--- src/rtl/tmr_fault_mgr.sv ---
// Triple-modular-redundancy voter with fault masking, resynchronisation handshake
// and recovery qualification; the FSM state is exported on `state` for observability.
module tmr_fault_mgr #(
    parameter int WIDTH        = 8,
    parameter int CNT_W        = 8,
    parameter int FAULT_THRESH = 4,
    parameter int RECOVER_LEN  = 2
) (
    input  logic             clk,
    input  logic             rst_n,
    input  logic             valid_in,
    input  logic [WIDTH-1:0] a,
    input  logic [WIDTH-1:0] b,
    input  logic [WIDTH-1:0] c,
    input  logic             resync_ack,
    input  logic             clr_cnt,
    output logic [WIDTH-1:0] y,
    output logic             y_valid,
    output logic [1:0]       fault_id,
    output logic             resync_req,
    output logic             unc_err,
    output logic [1:0]       state,
    output logic [CNT_W-1:0] err_cnt_a,
    output logic [CNT_W-1:0] err_cnt_b,
    output logic [CNT_W-1:0] err_cnt_c
);

    typedef enum logic [1:0] {
        ST_NORMAL   = 2'd0,
        ST_DEGRADED = 2'd1,
        ST_RECOVER  = 2'd2,
        ST_FAIL     = 2'd3
    } state_t;

    localparam logic [3:0] THR = 4'(FAULT_THRESH);
    localparam logic [3:0] RLN = 4'(RECOVER_LEN);

    state_t           cur;
    logic [3:0]       streak     [0:2];
    logic [3:0]       streak_nxt [0:2];
    logic [CNT_W-1:0] err        [0:2];
    logic [3:0]       rec_cnt;

    logic [WIDTH-1:0] maj;
    logic [WIDTH-1:0] h0;
    logic [WIDTH-1:0] h1;
    logic [WIDTH-1:0] ref_val;
    logic             agree;
    logic [2:0]       mis;
    logic [2:0]       hit;
    logic [1:0]       hit_id;
    logic             masked_mis;
    logic             sample_ok;

    assign state     = cur;
    assign err_cnt_a = err[0];
    assign err_cnt_b = err[1];
    assign err_cnt_c = err[2];

    // Handshake: valid_in qualifies a/b/c for one cycle (no backpressure);
    // y_valid pulses for one cycle when y carries a freshly voted sample.
    always_comb begin
        maj = (a & b) | (b & c) | (a & c);
        h0  = b;
        h1  = c;
        case (fault_id)
            2'd2:    begin h0 = a; h1 = c; end
            2'd3:    begin h0 = a; h1 = b; end
            default: begin h0 = b; h1 = c; end
        endcase
        agree   = (h0 == h1);
        ref_val = (cur == ST_NORMAL) ? maj : h0;
        mis     = {(c != ref_val), (b != ref_val), (a != ref_val)};
        // A sample is only scored when a trustworthy reference exists.
        sample_ok = valid_in &&
                    ((cur == ST_NORMAL) ||
                     (((cur == ST_DEGRADED) || (cur == ST_RECOVER)) && agree));
        hit = 3'b000;
        for (int i = 0; i < 3; i++) begin
            if (mis[i])
                streak_nxt[i] = (streak[i] == THR) ? THR : streak[i] + 4'd1;
            else
                streak_nxt[i] = 4'd0;
            hit[i] = (streak_nxt[i] == THR);
        end
        if (hit[0])      hit_id = 2'd1;
        else if (hit[1]) hit_id = 2'd2;
        else if (hit[2]) hit_id = 2'd3;
        else             hit_id = 2'd0;
        case (fault_id)
            2'd1:    masked_mis = mis[0];
            2'd2:    masked_mis = mis[1];
            2'd3:    masked_mis = mis[2];
            default: masked_mis = 1'b0;
        endcase
    end

    always_ff @(posedge clk or negedge rst_n) begin
        if (!rst_n) begin
            cur        <= ST_NORMAL;
            y          <= '0;
            y_valid    <= 1'b0;
            fault_id   <= 2'd0;
            resync_req <= 1'b0;
            unc_err    <= 1'b0;
            rec_cnt    <= 4'd0;
            for (int i = 0; i < 3; i++) begin
                streak[i] <= 4'd0;
                err[i]    <= '0;
            end
        end else begin
            y_valid <= 1'b0;

            for (int i = 0; i < 3; i++) begin
                if (clr_cnt)
                    err[i] <= '0;
                else if (sample_ok && mis[i] && (err[i] != {CNT_W{1'b1}}))
                    err[i] <= err[i] + CNT_W'(1);
                if (sample_ok)
                    streak[i] <= streak_nxt[i];
            end

            case (cur)
                ST_NORMAL: begin
                    if (valid_in) begin
                        y       <= maj;
                        y_valid <= 1'b1;
                        if (hit != 3'b000) begin
                            cur        <= ST_DEGRADED;
                            fault_id   <= hit_id;
                            resync_req <= 1'b1;
                        end
                    end
                end

                ST_DEGRADED: begin
                    if (valid_in && !agree) begin
                        cur        <= ST_FAIL;
                        unc_err    <= 1'b1;
                        resync_req <= 1'b0;
                    end else begin
                        if (valid_in) begin
                            y       <= h0;
                            y_valid <= 1'b1;
                        end
                        if (resync_ack && resync_req) begin
                            cur        <= ST_RECOVER;
                            resync_req <= 1'b0;
                            rec_cnt    <= 4'd0;
                        end
                    end
                end

                ST_RECOVER: begin
                    if (valid_in && !agree) begin
                        cur        <= ST_FAIL;
                        unc_err    <= 1'b1;
                        resync_req <= 1'b0;
                    end else if (valid_in) begin
                        y       <= h0;
                        y_valid <= 1'b1;
                        if (masked_mis) begin
                            cur        <= ST_DEGRADED;
                            resync_req <= 1'b1;
                        end else if (rec_cnt + 4'd1 == RLN) begin
                            // Re-admission: forget any history gathered while masked.
                            cur      <= ST_NORMAL;
                            fault_id <= 2'd0;
                            for (int i = 0; i < 3; i++)
                                streak[i] <= 4'd0;
                        end else begin
                            rec_cnt <= rec_cnt + 4'd1;
                        end
                    end
                end

                default: begin
                    resync_req <= 1'b0;
                end
            endcase
        end
    end

endmodule

--- config.mk ---
export PLATFORM = ihp-sg13g2
export DESIGN_NAME = tmr_fault_mgr
export DESIGN_NICKNAME = d
export VERILOG_FILES = /design/src/rtl/tmr_fault_mgr.sv
export SDC_FILE = /design/constraint.sdc
export NUM_CORES = 1
export LEC_CHECK = 0
export ABC_AREA = 1
export BUFFER_PORTS_ARGS = -buffer_cell sg13g2_buf_1
export CAP_MARGIN = 20
export CORE_MARGIN = 20
export CORE_UTILIZATION = 52
export CTS_CLUSTER_DIAMETER = 80
export DETAILED_ROUTE_END_ITERATION = 12
export GPL_TIMING_DRIVEN = 0
export PLACE_DENSITY = 0.75
export SYNTH_ARGS = -nofsm -noshare
export SYNTH_HDL_FRONTEND = slang
export SYNTH_SLANG_ARGS = --single-unit
export TNS_END_PERCENT = 30
--- constraint.sdc ---
create_clock -name clk -period 1.7 [get_ports clk]
set_input_delay 0.17 -clock clk [delete_from_list [all_inputs] [get_ports clk]]
set_output_delay 0.17 -clock clk [all_outputs]
set_load 0.005 [all_outputs]
After elaboration in Yosys (flattened, before gate mapping)
Cells that the tools add are included.

Register bits after elaboration: 55. Bits in latches: 0. Bits in writable memories: 0. ROM bits: 0. Input bits: 29. Output and inout bits: 39. Logic and storage cells: 153. Memories: 0.

$add $sub $neg: 7. $mul: 0. Divide/modulo/power cells: 0. $lt $le $gt $ge: 0. Equality and inequality tests: 34. Shifts and indexed selects: 0. Mux-type cells: 64. Bitwise operators: 5. Reductions and logical operators: 30.

Operator list (number): two-way mux 8 bit (12); two-way mux 12 bit (5); two-way mux 4 bit (15); two-way mux 2 bit (16); adder 8 x 1 -> 8 bit (second input constant) (3); bitwise AND 8 bit (3); equality test 4 x 3 -> 1 bit (second input constant) (6); inequality test 8 bit (3); inequality test 8 bit (second input constant) (3); adder 4 x 1 -> 4 bit (second input constant) (4); bitwise OR 8 bit (2); case mux 8 bit (2 select lines) (1); inequality test 2 bit (second input constant) (7); AND reduction 7 bit (2); nonzero test 2 bit (6); logical AND 1 bit (10); two-way mux 1 bit (9); equality test 8 bit (1); inequality test 2 x 1 -> 1 bit (second input constant) (4); case mux 4 bit (2 select lines) (1); equality test 2 bit (second input constant) (3); inequality test 3 x 2 -> 1 bit (second input constant) (2); case mux 1 bit (3 select lines) (2); case mux 2 bit (3 select lines) (1); 15 further kinds (19).

Depth between registers and ports, before layout
Gate-level depths: netlist of run 1.

Depth in word-level cells: 13. Gate-level depth with buffers: 20. Mapped depth without buffers: 19.

Least setup slack after synthesis of run 1
No wires, ideal clock.

Path type: register to register. From: register fault_id[1]. To: register err (netlist bit err_cnt_b[4]). Setup time: 127 ps. Arrival: 1569 ps. Slack: 4 ps. Stages on the path, launching flop included: 17. Path buffers: 3. Clock period less this slack: 1696 ps. Cells stage by stage: dfrbpq_1 > buf_8 > nand2_2 > buf_8 > o21ai_1 > xnor2_1 > nor4_1 > nand2_2 > nand2_1 > nand2_2 > buf_8 > nor2b_2 > o21ai_1 > inv_4 > nand2_2 > nor2b_2 > nor3_2.

Word-level cells in the longest chain between the ends: 10. Elaborated cells on any way between the ends: 14.

RTL lines: from (decl) (line 19) `output logic [1:0] fault_id,`; from (signal assigned) (line 130) `fault_id <= hit_id;`; equality test 2 bit (line 66) `case (fault_id)`; OR reduction 2 bit (no line); two-way mux 8 bit (line 66); equality test 8 bit (line 71) `agree = (h0 == h1);`; logical AND 1 bit (line 77) `(((cur == ST_DEGRADED) || (cur == ST_RECOVER)) && agree));`; logical OR 1 bit (line 76) `((cur == ST_NORMAL) ||`; logical AND 1 bit (line 75) `sample_ok = valid_in &&`; logical AND 1 bit * (2 in series) (line 117) `else if (sample_ok && mis[i] && (err[i] != {CNT_W{1'b1}}))`; nonzero test 2 bit (no line) *; to (signal, indexed assignment) (line 118) `err[i] <= err[i] + CNT_W'(1);`; to (decl) (line 41) `logic [CNT_W-1:0] err [0:2];`.

Every way passes the cells marked *; elsewhere a longest branch is shown, timed or not. A chain may end at the register's enable or synchronous reset.

Final worst setup path of run 1
From: register fault_id[1]. To: register y[6].

Word-level cells in the longest chain between the ends: 8. Elaborated cells on any way between the ends: 13.

RTL lines: equality test 2 bit (line 66); OR reduction 2 bit (no line); two-way mux 8 bit (line 66); equality test 8 bit (line 71); logical NOT 1 bit (line 137, 155); logical AND 1 bit (line 137, 155); inequality test 2 bit (no line); AND reduction 4 bit (no line); to (signal assigned) (line 126) `y <= maj;`; to (decl) (line 17) `output logic [WIDTH-1:0] y,`.

Several ways; a longest one is shown, not always the timed one. The select of a mux whose other input is x is not followed.

==> metrics.txt, run 1 <==
Final ANT Viol Nets=0; Worst slew margin=about nine tenths; port bufs=66; Routed WL=15.9 mm; Syn Area/Cell=13.4 sq um; ratio of cells with drive above 1 in the final layout=19.4%; clk sinks=55; WL per Instance=23.1 microns; clock root cell=buf_4; post-synth top area share=about two fifths; Crit. End Element=register; filler cell count=about 580; worst hold path depth=2; Max VDD drop=roughly 11000 uV; DR vias/cell=5.88; clock power share=under 10%; combinational share of power=50.6%; global route overflow=0; Yosys top cell by area=dfrbpq_1; I/O pin cnt=68; Pre-antenna DRT Iters=4; Tap Cells=0; Worst-Skew Late Latency=0.23 ns; setup violators final=52; sequential-to-total area share from yosys stat=between 30 and 40%; P&R area growth vs syn=27.4%; Leakage=301 nW; YS warnings=1; synthesized flop and latch total=55; GPL Wtd Cong=0.499; DRT iter0 DRCs=between 200 and 300; CTS Buf Count=9; power density cells=around 650 mW/mm^2; ranking of synthesized cells by area=dfrbpq_1 (39%), nand2_1 (13%), xnor2_1 (5.2%); initial antenna violation count=0; Setup Crit Path Kind=reg -> reg; worst slew pin tran=0.272 ns; Net count, final=about 700; width of the die=156 microns; Synth Instances=518; final hold violations=0; final period utilization=117%; cts hold-fix bufs=0; unrepaired setup endpoints after global routing=yes; most common cell in the synthesized netlist=nand2_1; Flop pwr share=41.1%; via count=just over 4000; ANT cells=0; die area=0.0242 sq mm; status=finished, violations left; Core Box Area=0.0126 sq mm; max-fanout violation count=0; clock-pin slew on the worst setup and hold paths=0.05 ns; Die Y=156 microns; Detailed Place HPWL=around 11 mm; WP data required=between 1.5 and 2 ns; top_reg_cell synth=dfrbpq_1; top cells by count, synth=nand2_1 (124), dfrbpq_1 (55), inv_1 (49); Hold Path Class=in -> reg; first-pass GRT wire length=between 20 and 25 mm; Worst setup SP type=register; maximum clock insertion buffer count=2; Slew Limit Fails=0; Critical Path AT=2.11 ns; worst setup margin=-0.284 ns; DRC violation count after routing=0; CTS H-tree lvls=3; synthesized cell area=between 0.006 and 0.007 sq mm; Worst R2R Path Depth=18; Starting Density=between 50% and 60%; CP max FO=8; switch share=33.7%; worst hold slack=0.145 ns; FP Rows=29; Net Count, Synth=547; max-cap viol count=0; Total GRT Usage=8.78%; CTS tree=done; unique cell type count in the Yosys netlist=32; fmax=504 MHz; switching pwr=just under 0.002 W; Final min period=1.98 ns; failing checks=setup timing; Layout Utilization=70.0%; Internal Power=approximately 0.0038 W; vias in the first global route=3851; largest net degree at the start of global routing=9; Worst Skew=approximately 0.007 ns
state kept, by name, indices dropped and copies added, names as in the netlist:
name,flops
state,2
err_cnt_c,8
resync_req,1
err_cnt_b,8
fault_id,2
streak,12
y_valid,1
y,8
rec_cnt,4
err_cnt_a,8
unc_err,1
per-stage QoR:
stage / cell area (sq um) / TNS (ns) / setup WS, ns / total power [W] / cells
2_1_floorplan: 6940 / 0 / 0.00408 / 0.00393 / 518
3_3_place_gp: 7420 / -11.30 / -0.287 / 0.00438 / 584
3_5_place_dp: 7570 / -40.09 / -0.960 / 0.00450 / 605
6_report: 8840 / -10.18 / -0.284 / 0.00575 / 690
4_1_cts: 8500 / -7.48 / -0.227 / 0.00546 / 664
5_1_grt: 8840 / -16.29 / -0.399 / 0.00610 / 690
timing repair:
action	4_1_cts	5_1_grt
pin swaps	23	27
setup buffers	50	29
gates resized for setup	69	28
setup endpoints to repair	55	53
cell usage in the layout, fill, tap and decap left out, types with 4 or more instances in the layout:
cell type	netlist	routed
nand3_1	29	29
nor3_1	9	6
nand2_1	124	101
inv_4	2	5
buf_16	1	9
dfrbpq_1	55	52
nor2_1	45	39
buf_2	2	12
nor2_2	7	13
nor2b_2	4	4
buf_1	5	142
nor2b_1	8	8
o21ai_1	35	35
inv_1	49	48
buf_4	0	14
buf_8	5	7
nand4_1	5	5
xor2_1	10	10
a21oi_2	1	6
nor3_2	4	7
mux2_1	8	8
nand2_2	24	47
nand2b_1	8	8
xnor2_1	25	25
a21oi_1	35	30
cell type report:
class                           count  area, sq um  area share [%]
Timing Repair Buffer              163         1550            17.5
Clock buffer                        9          131            1.48
Inverter                           56          350            3.96
Sequential cell                    55         2700            30.5
Clock inverter                      1         5.44          0.0616
Multi-Input combinational cell    394         3870            43.8
Buffer                             12          234            2.65
cells by family (layout without fill, tap and decap cells):
logic type / after synthesis / count (layout) / share of synthesized area, %
muxes: 8 / 8 / 2.09
AOI/OAI and AO/OA: 74 / 74 / 9.93
xor gates and xnor gates: 35 / 35 / 7.32
and+or+nand+nor: 277 / 277 / 34.0
DFF: 55 / 55 / 38.8
buffers and inverters: 69 / 241 / 7.81
path summary, 6_finish.rpt:
path | from | to | slack (ns)
min | clr_cnt | err_cnt_a[1] | 0.14
min in group asynchronous | rst_n | err_cnt_a[5] | 0.35
max | fault_id[1] | y[6] | -0.28
max reg2reg | fault_id[1] | y[6] | -0.28
max in group asynchronous | rst_n | rec_cnt[2] | 0.92
min reg2reg | unc_err | unc_err | 0.29
power by group through the flow:
stage	registers [W]	logic, W	clock network, W
6_report	0.00236	0.00291	0.000476
5_1_grt	0.00239	0.00318	0.000534
4_1_cts	0.00236	0.00261	0.000489
3_5_place_dp	0.00239	0.00210	0
3_3_place_gp	0.00239	0.00199	0
2_1_floorplan	0.00236	0.00157	0
metal layers:
layer	wire length, microns	vias up	track usage [%]
Metal2	8530	1839	23.4
Metal3	6540	160	12.8
Metal4	830	2	0.287
Metal5	12	-	0
Metal1	-	2054	-
worst max-delay path, cell delays in order (launching register included):
cell      delay, ns
dfrbpq_2       0.21
buf_8          0.08
buf_16         0.06
nand2_2        0.08
buf_8          0.11
buf_8          0.07
o21ai_1        0.09
xor2_1         0.11
nor4_2         0.21
nand2_2        0.11
nand2_2        0.04
nand2_2        0.08
buf_8          0.10
buf_16         0.07
buf_1          0.10
buf_16         0.09
buf_16         0.07
buf_16         0.07
mux2_1         0.12
Note: power is estimated with default switching activity, not from simulation.
==> run 2, diff against run 1 <==
--- a/config.mk
+++ b/config.mk
@@ -14,6 +14,7 @@
 export DETAILED_ROUTE_END_ITERATION = 12
 export GPL_TIMING_DRIVEN = 0
 export PLACE_DENSITY = 0.75
+export SKIP_CTS_REPAIR_TIMING = 1
 export SYNTH_ARGS = -nofsm -noshare
 export SYNTH_HDL_FRONTEND = slang
 export SYNTH_SLANG_ARGS = --single-unit
==> run 2 against run 1 <==
  * Largest power group unchanged
  * Critical endpoint is now err_cnt_b[4]
  * Fmax is 2.1% lower
  * The flow still finishes with violations (setup timing)
  * Critical path depth up 5
  * Routed wire length fell by 9.7%
==> metrics.txt, run 2 (same netlist as run 1, synthesis figures left out) <==
Detailed Place HPWL=about 11 mm; most frequent cells in the layout=buf_1 (124), nand2_1 (114), dfrbpq_1 (52); Worst Skew=approximately 0.0084 ns; power density cells=about 640 mW/mm^2; Core Box Area=0.0126 sq mm; DRC violation count after routing=0; Tap Cells=0; Multi-input gate area=0.00376 sq mm; max-cap viol count=0; ANT cells=0; initial antenna violation count=0; Hold Path Class=in -> reg; Total GRT Usage=7.91%; final period utilization=119%; Worst setup SP type=register; WP data required=1.81 ns; CTS Buf Count=9; unrepaired setup endpoints after global routing=yes; P&R area growth vs syn=21.1%; first-pass GRT wire length=22.3 mm; port bufs=66; post-route insts no fill=~660; Setup Crit Path Kind=reg -> reg; Crit. End Element=register; I/O pin cnt=68; worst setup margin=-0.326 ns; Largest Register=streak; width of the die=156 microns; DR vias/cell=5.72; final hold violations=0; maximum clock insertion buffer count=2; Worst slew margin=approximately 89%; Final ANT Viol Nets=0; FP Rows=29; GPL Wtd Cong=0.499; Critical Path AT=2.13 ns; Starting Density=55.0%; setup TNS=-11.47 ns; Pre-antenna DRT Iters=5; die area=0.0242 sq mm; global route overflow=0; filler cell count=646; Final min period=slightly above 2 ns; Leakage=314 nW; Routed WL=14.4 mm; clk sinks=55; worst slew pin tran=0.268 ns; clock root cell=buf_4; commonest non-fill, non-tap cell in the layout=buf_1; setup violators final=52; Slew Limit Fails=0; Max VDD drop=13500 uV; Net count, final=694; failing checks=setup timing; Worst-Skew Late Latency=0.23 ns; via count=3796; CTS H-tree lvls=3; WL per Instance=21.6 microns; max FFs per register=12; fmax=between 400 and 500 MHz; vias in the first global route=3588; clock-pin slew on the worst setup and hold paths=roughly 0.050 ns; CTS tree=done; largest net degree at the start of global routing=9; ratio of cells with drive above 1 in the final layout=15.4%; CP max FO=8; Cell Count Post-Placement=around 600; DRT iter0 DRCs=249; status=finished, violations left; Die Y=156 microns; max-fanout violation count=0; Sequential cell area=approximately 0.0027 sq mm
[run 2: cell types whose count changed in the layout (fill, tap and decap cells not counted), sizes merged]
cell / delta
buf: -26
[run 2: cell type report]
cell class / instances / share of cell area, %
multi-input cells: 394 / 44.8
inverters: 56 / 3.89
plain buffers: 13 / 3.04
flip-flops and latches: 55 / 32.1
clock inverters: 1 / 0.0648
repair buffers: 136 / 14.5
clock buffers: 9 / 1.55
[run 2: through the flow]
step	total power [W]	instance area (sq um)	worst slack, ns	util [%]	hold WS [ns]
final	0.00540	8400	-0.326	66.6	0.117
after global routing	0.00575	8400	-0.505	66.6	0.110
after CTS	0.00497	7710	-0.973	61.0	0.108
after detailed placement	0.00450	7570	-0.960	60.0	0.272
after global placement	0.00438	7420	-0.287	58.8	0.276
after floorplan	0.00393	6940	0.00408	-	0.229
[run 2: worst paths after layout]
path	slack, ns	to	start	cells after the start
min reg2reg	0.29	unc_err	unc_err	2
max reg2reg	-0.33	err_cnt_b[4]	state[1]	23
max in group asynchronous	0.93	rec_cnt[2]	rst_n	4
min	0.12	err_cnt_a[5]	clr_cnt	2
min in group asynchronous	0.35	err_cnt_a[5]	rst_n	2
max	-0.33	err_cnt_b[4]	state[1]	23
[run 2: worst max-delay path: stages (launching register included)]
cell and delay [ns]:
dfrbpq_2 0.21, inv_2 0.05, nand2_2 0.07, buf_8 0.08, buf_8 0.09, buf_16 0.08, buf_8 0.08, nor2_1 0.06
nand2_1 0.07, nand2_2 0.06, buf_1 0.09, xnor2_1 0.10, nand2_1 0.08, nor2_1 0.08, nand2_2 0.08, buf_4 0.09
buf_1 0.07, nor2b_2 0.10, o21ai_1 0.05, buf_4 0.13, inv_4 0.05, nand2_2 0.04, nor2b_2 0.03, nor3_2 0.08
[run 2: where the power goes]
part           switching [W]  total [W]  internal [W]
Combinational        0.00135    0.00256       0.00120
Clock               0.000274   0.000472      0.000198
Sequential          0.000161    0.00237       0.00221
Total                0.00179    0.00540       0.00361
[run 2: per-layer routing]
metal   GRT usage (%)  vias up  wire (microns)
Metal5              0        -               0
Metal4         0.0191        0             606
Metal3           12.1      117            6080
Metal2           20.5     1676            7690
Metal1              -     2003               -
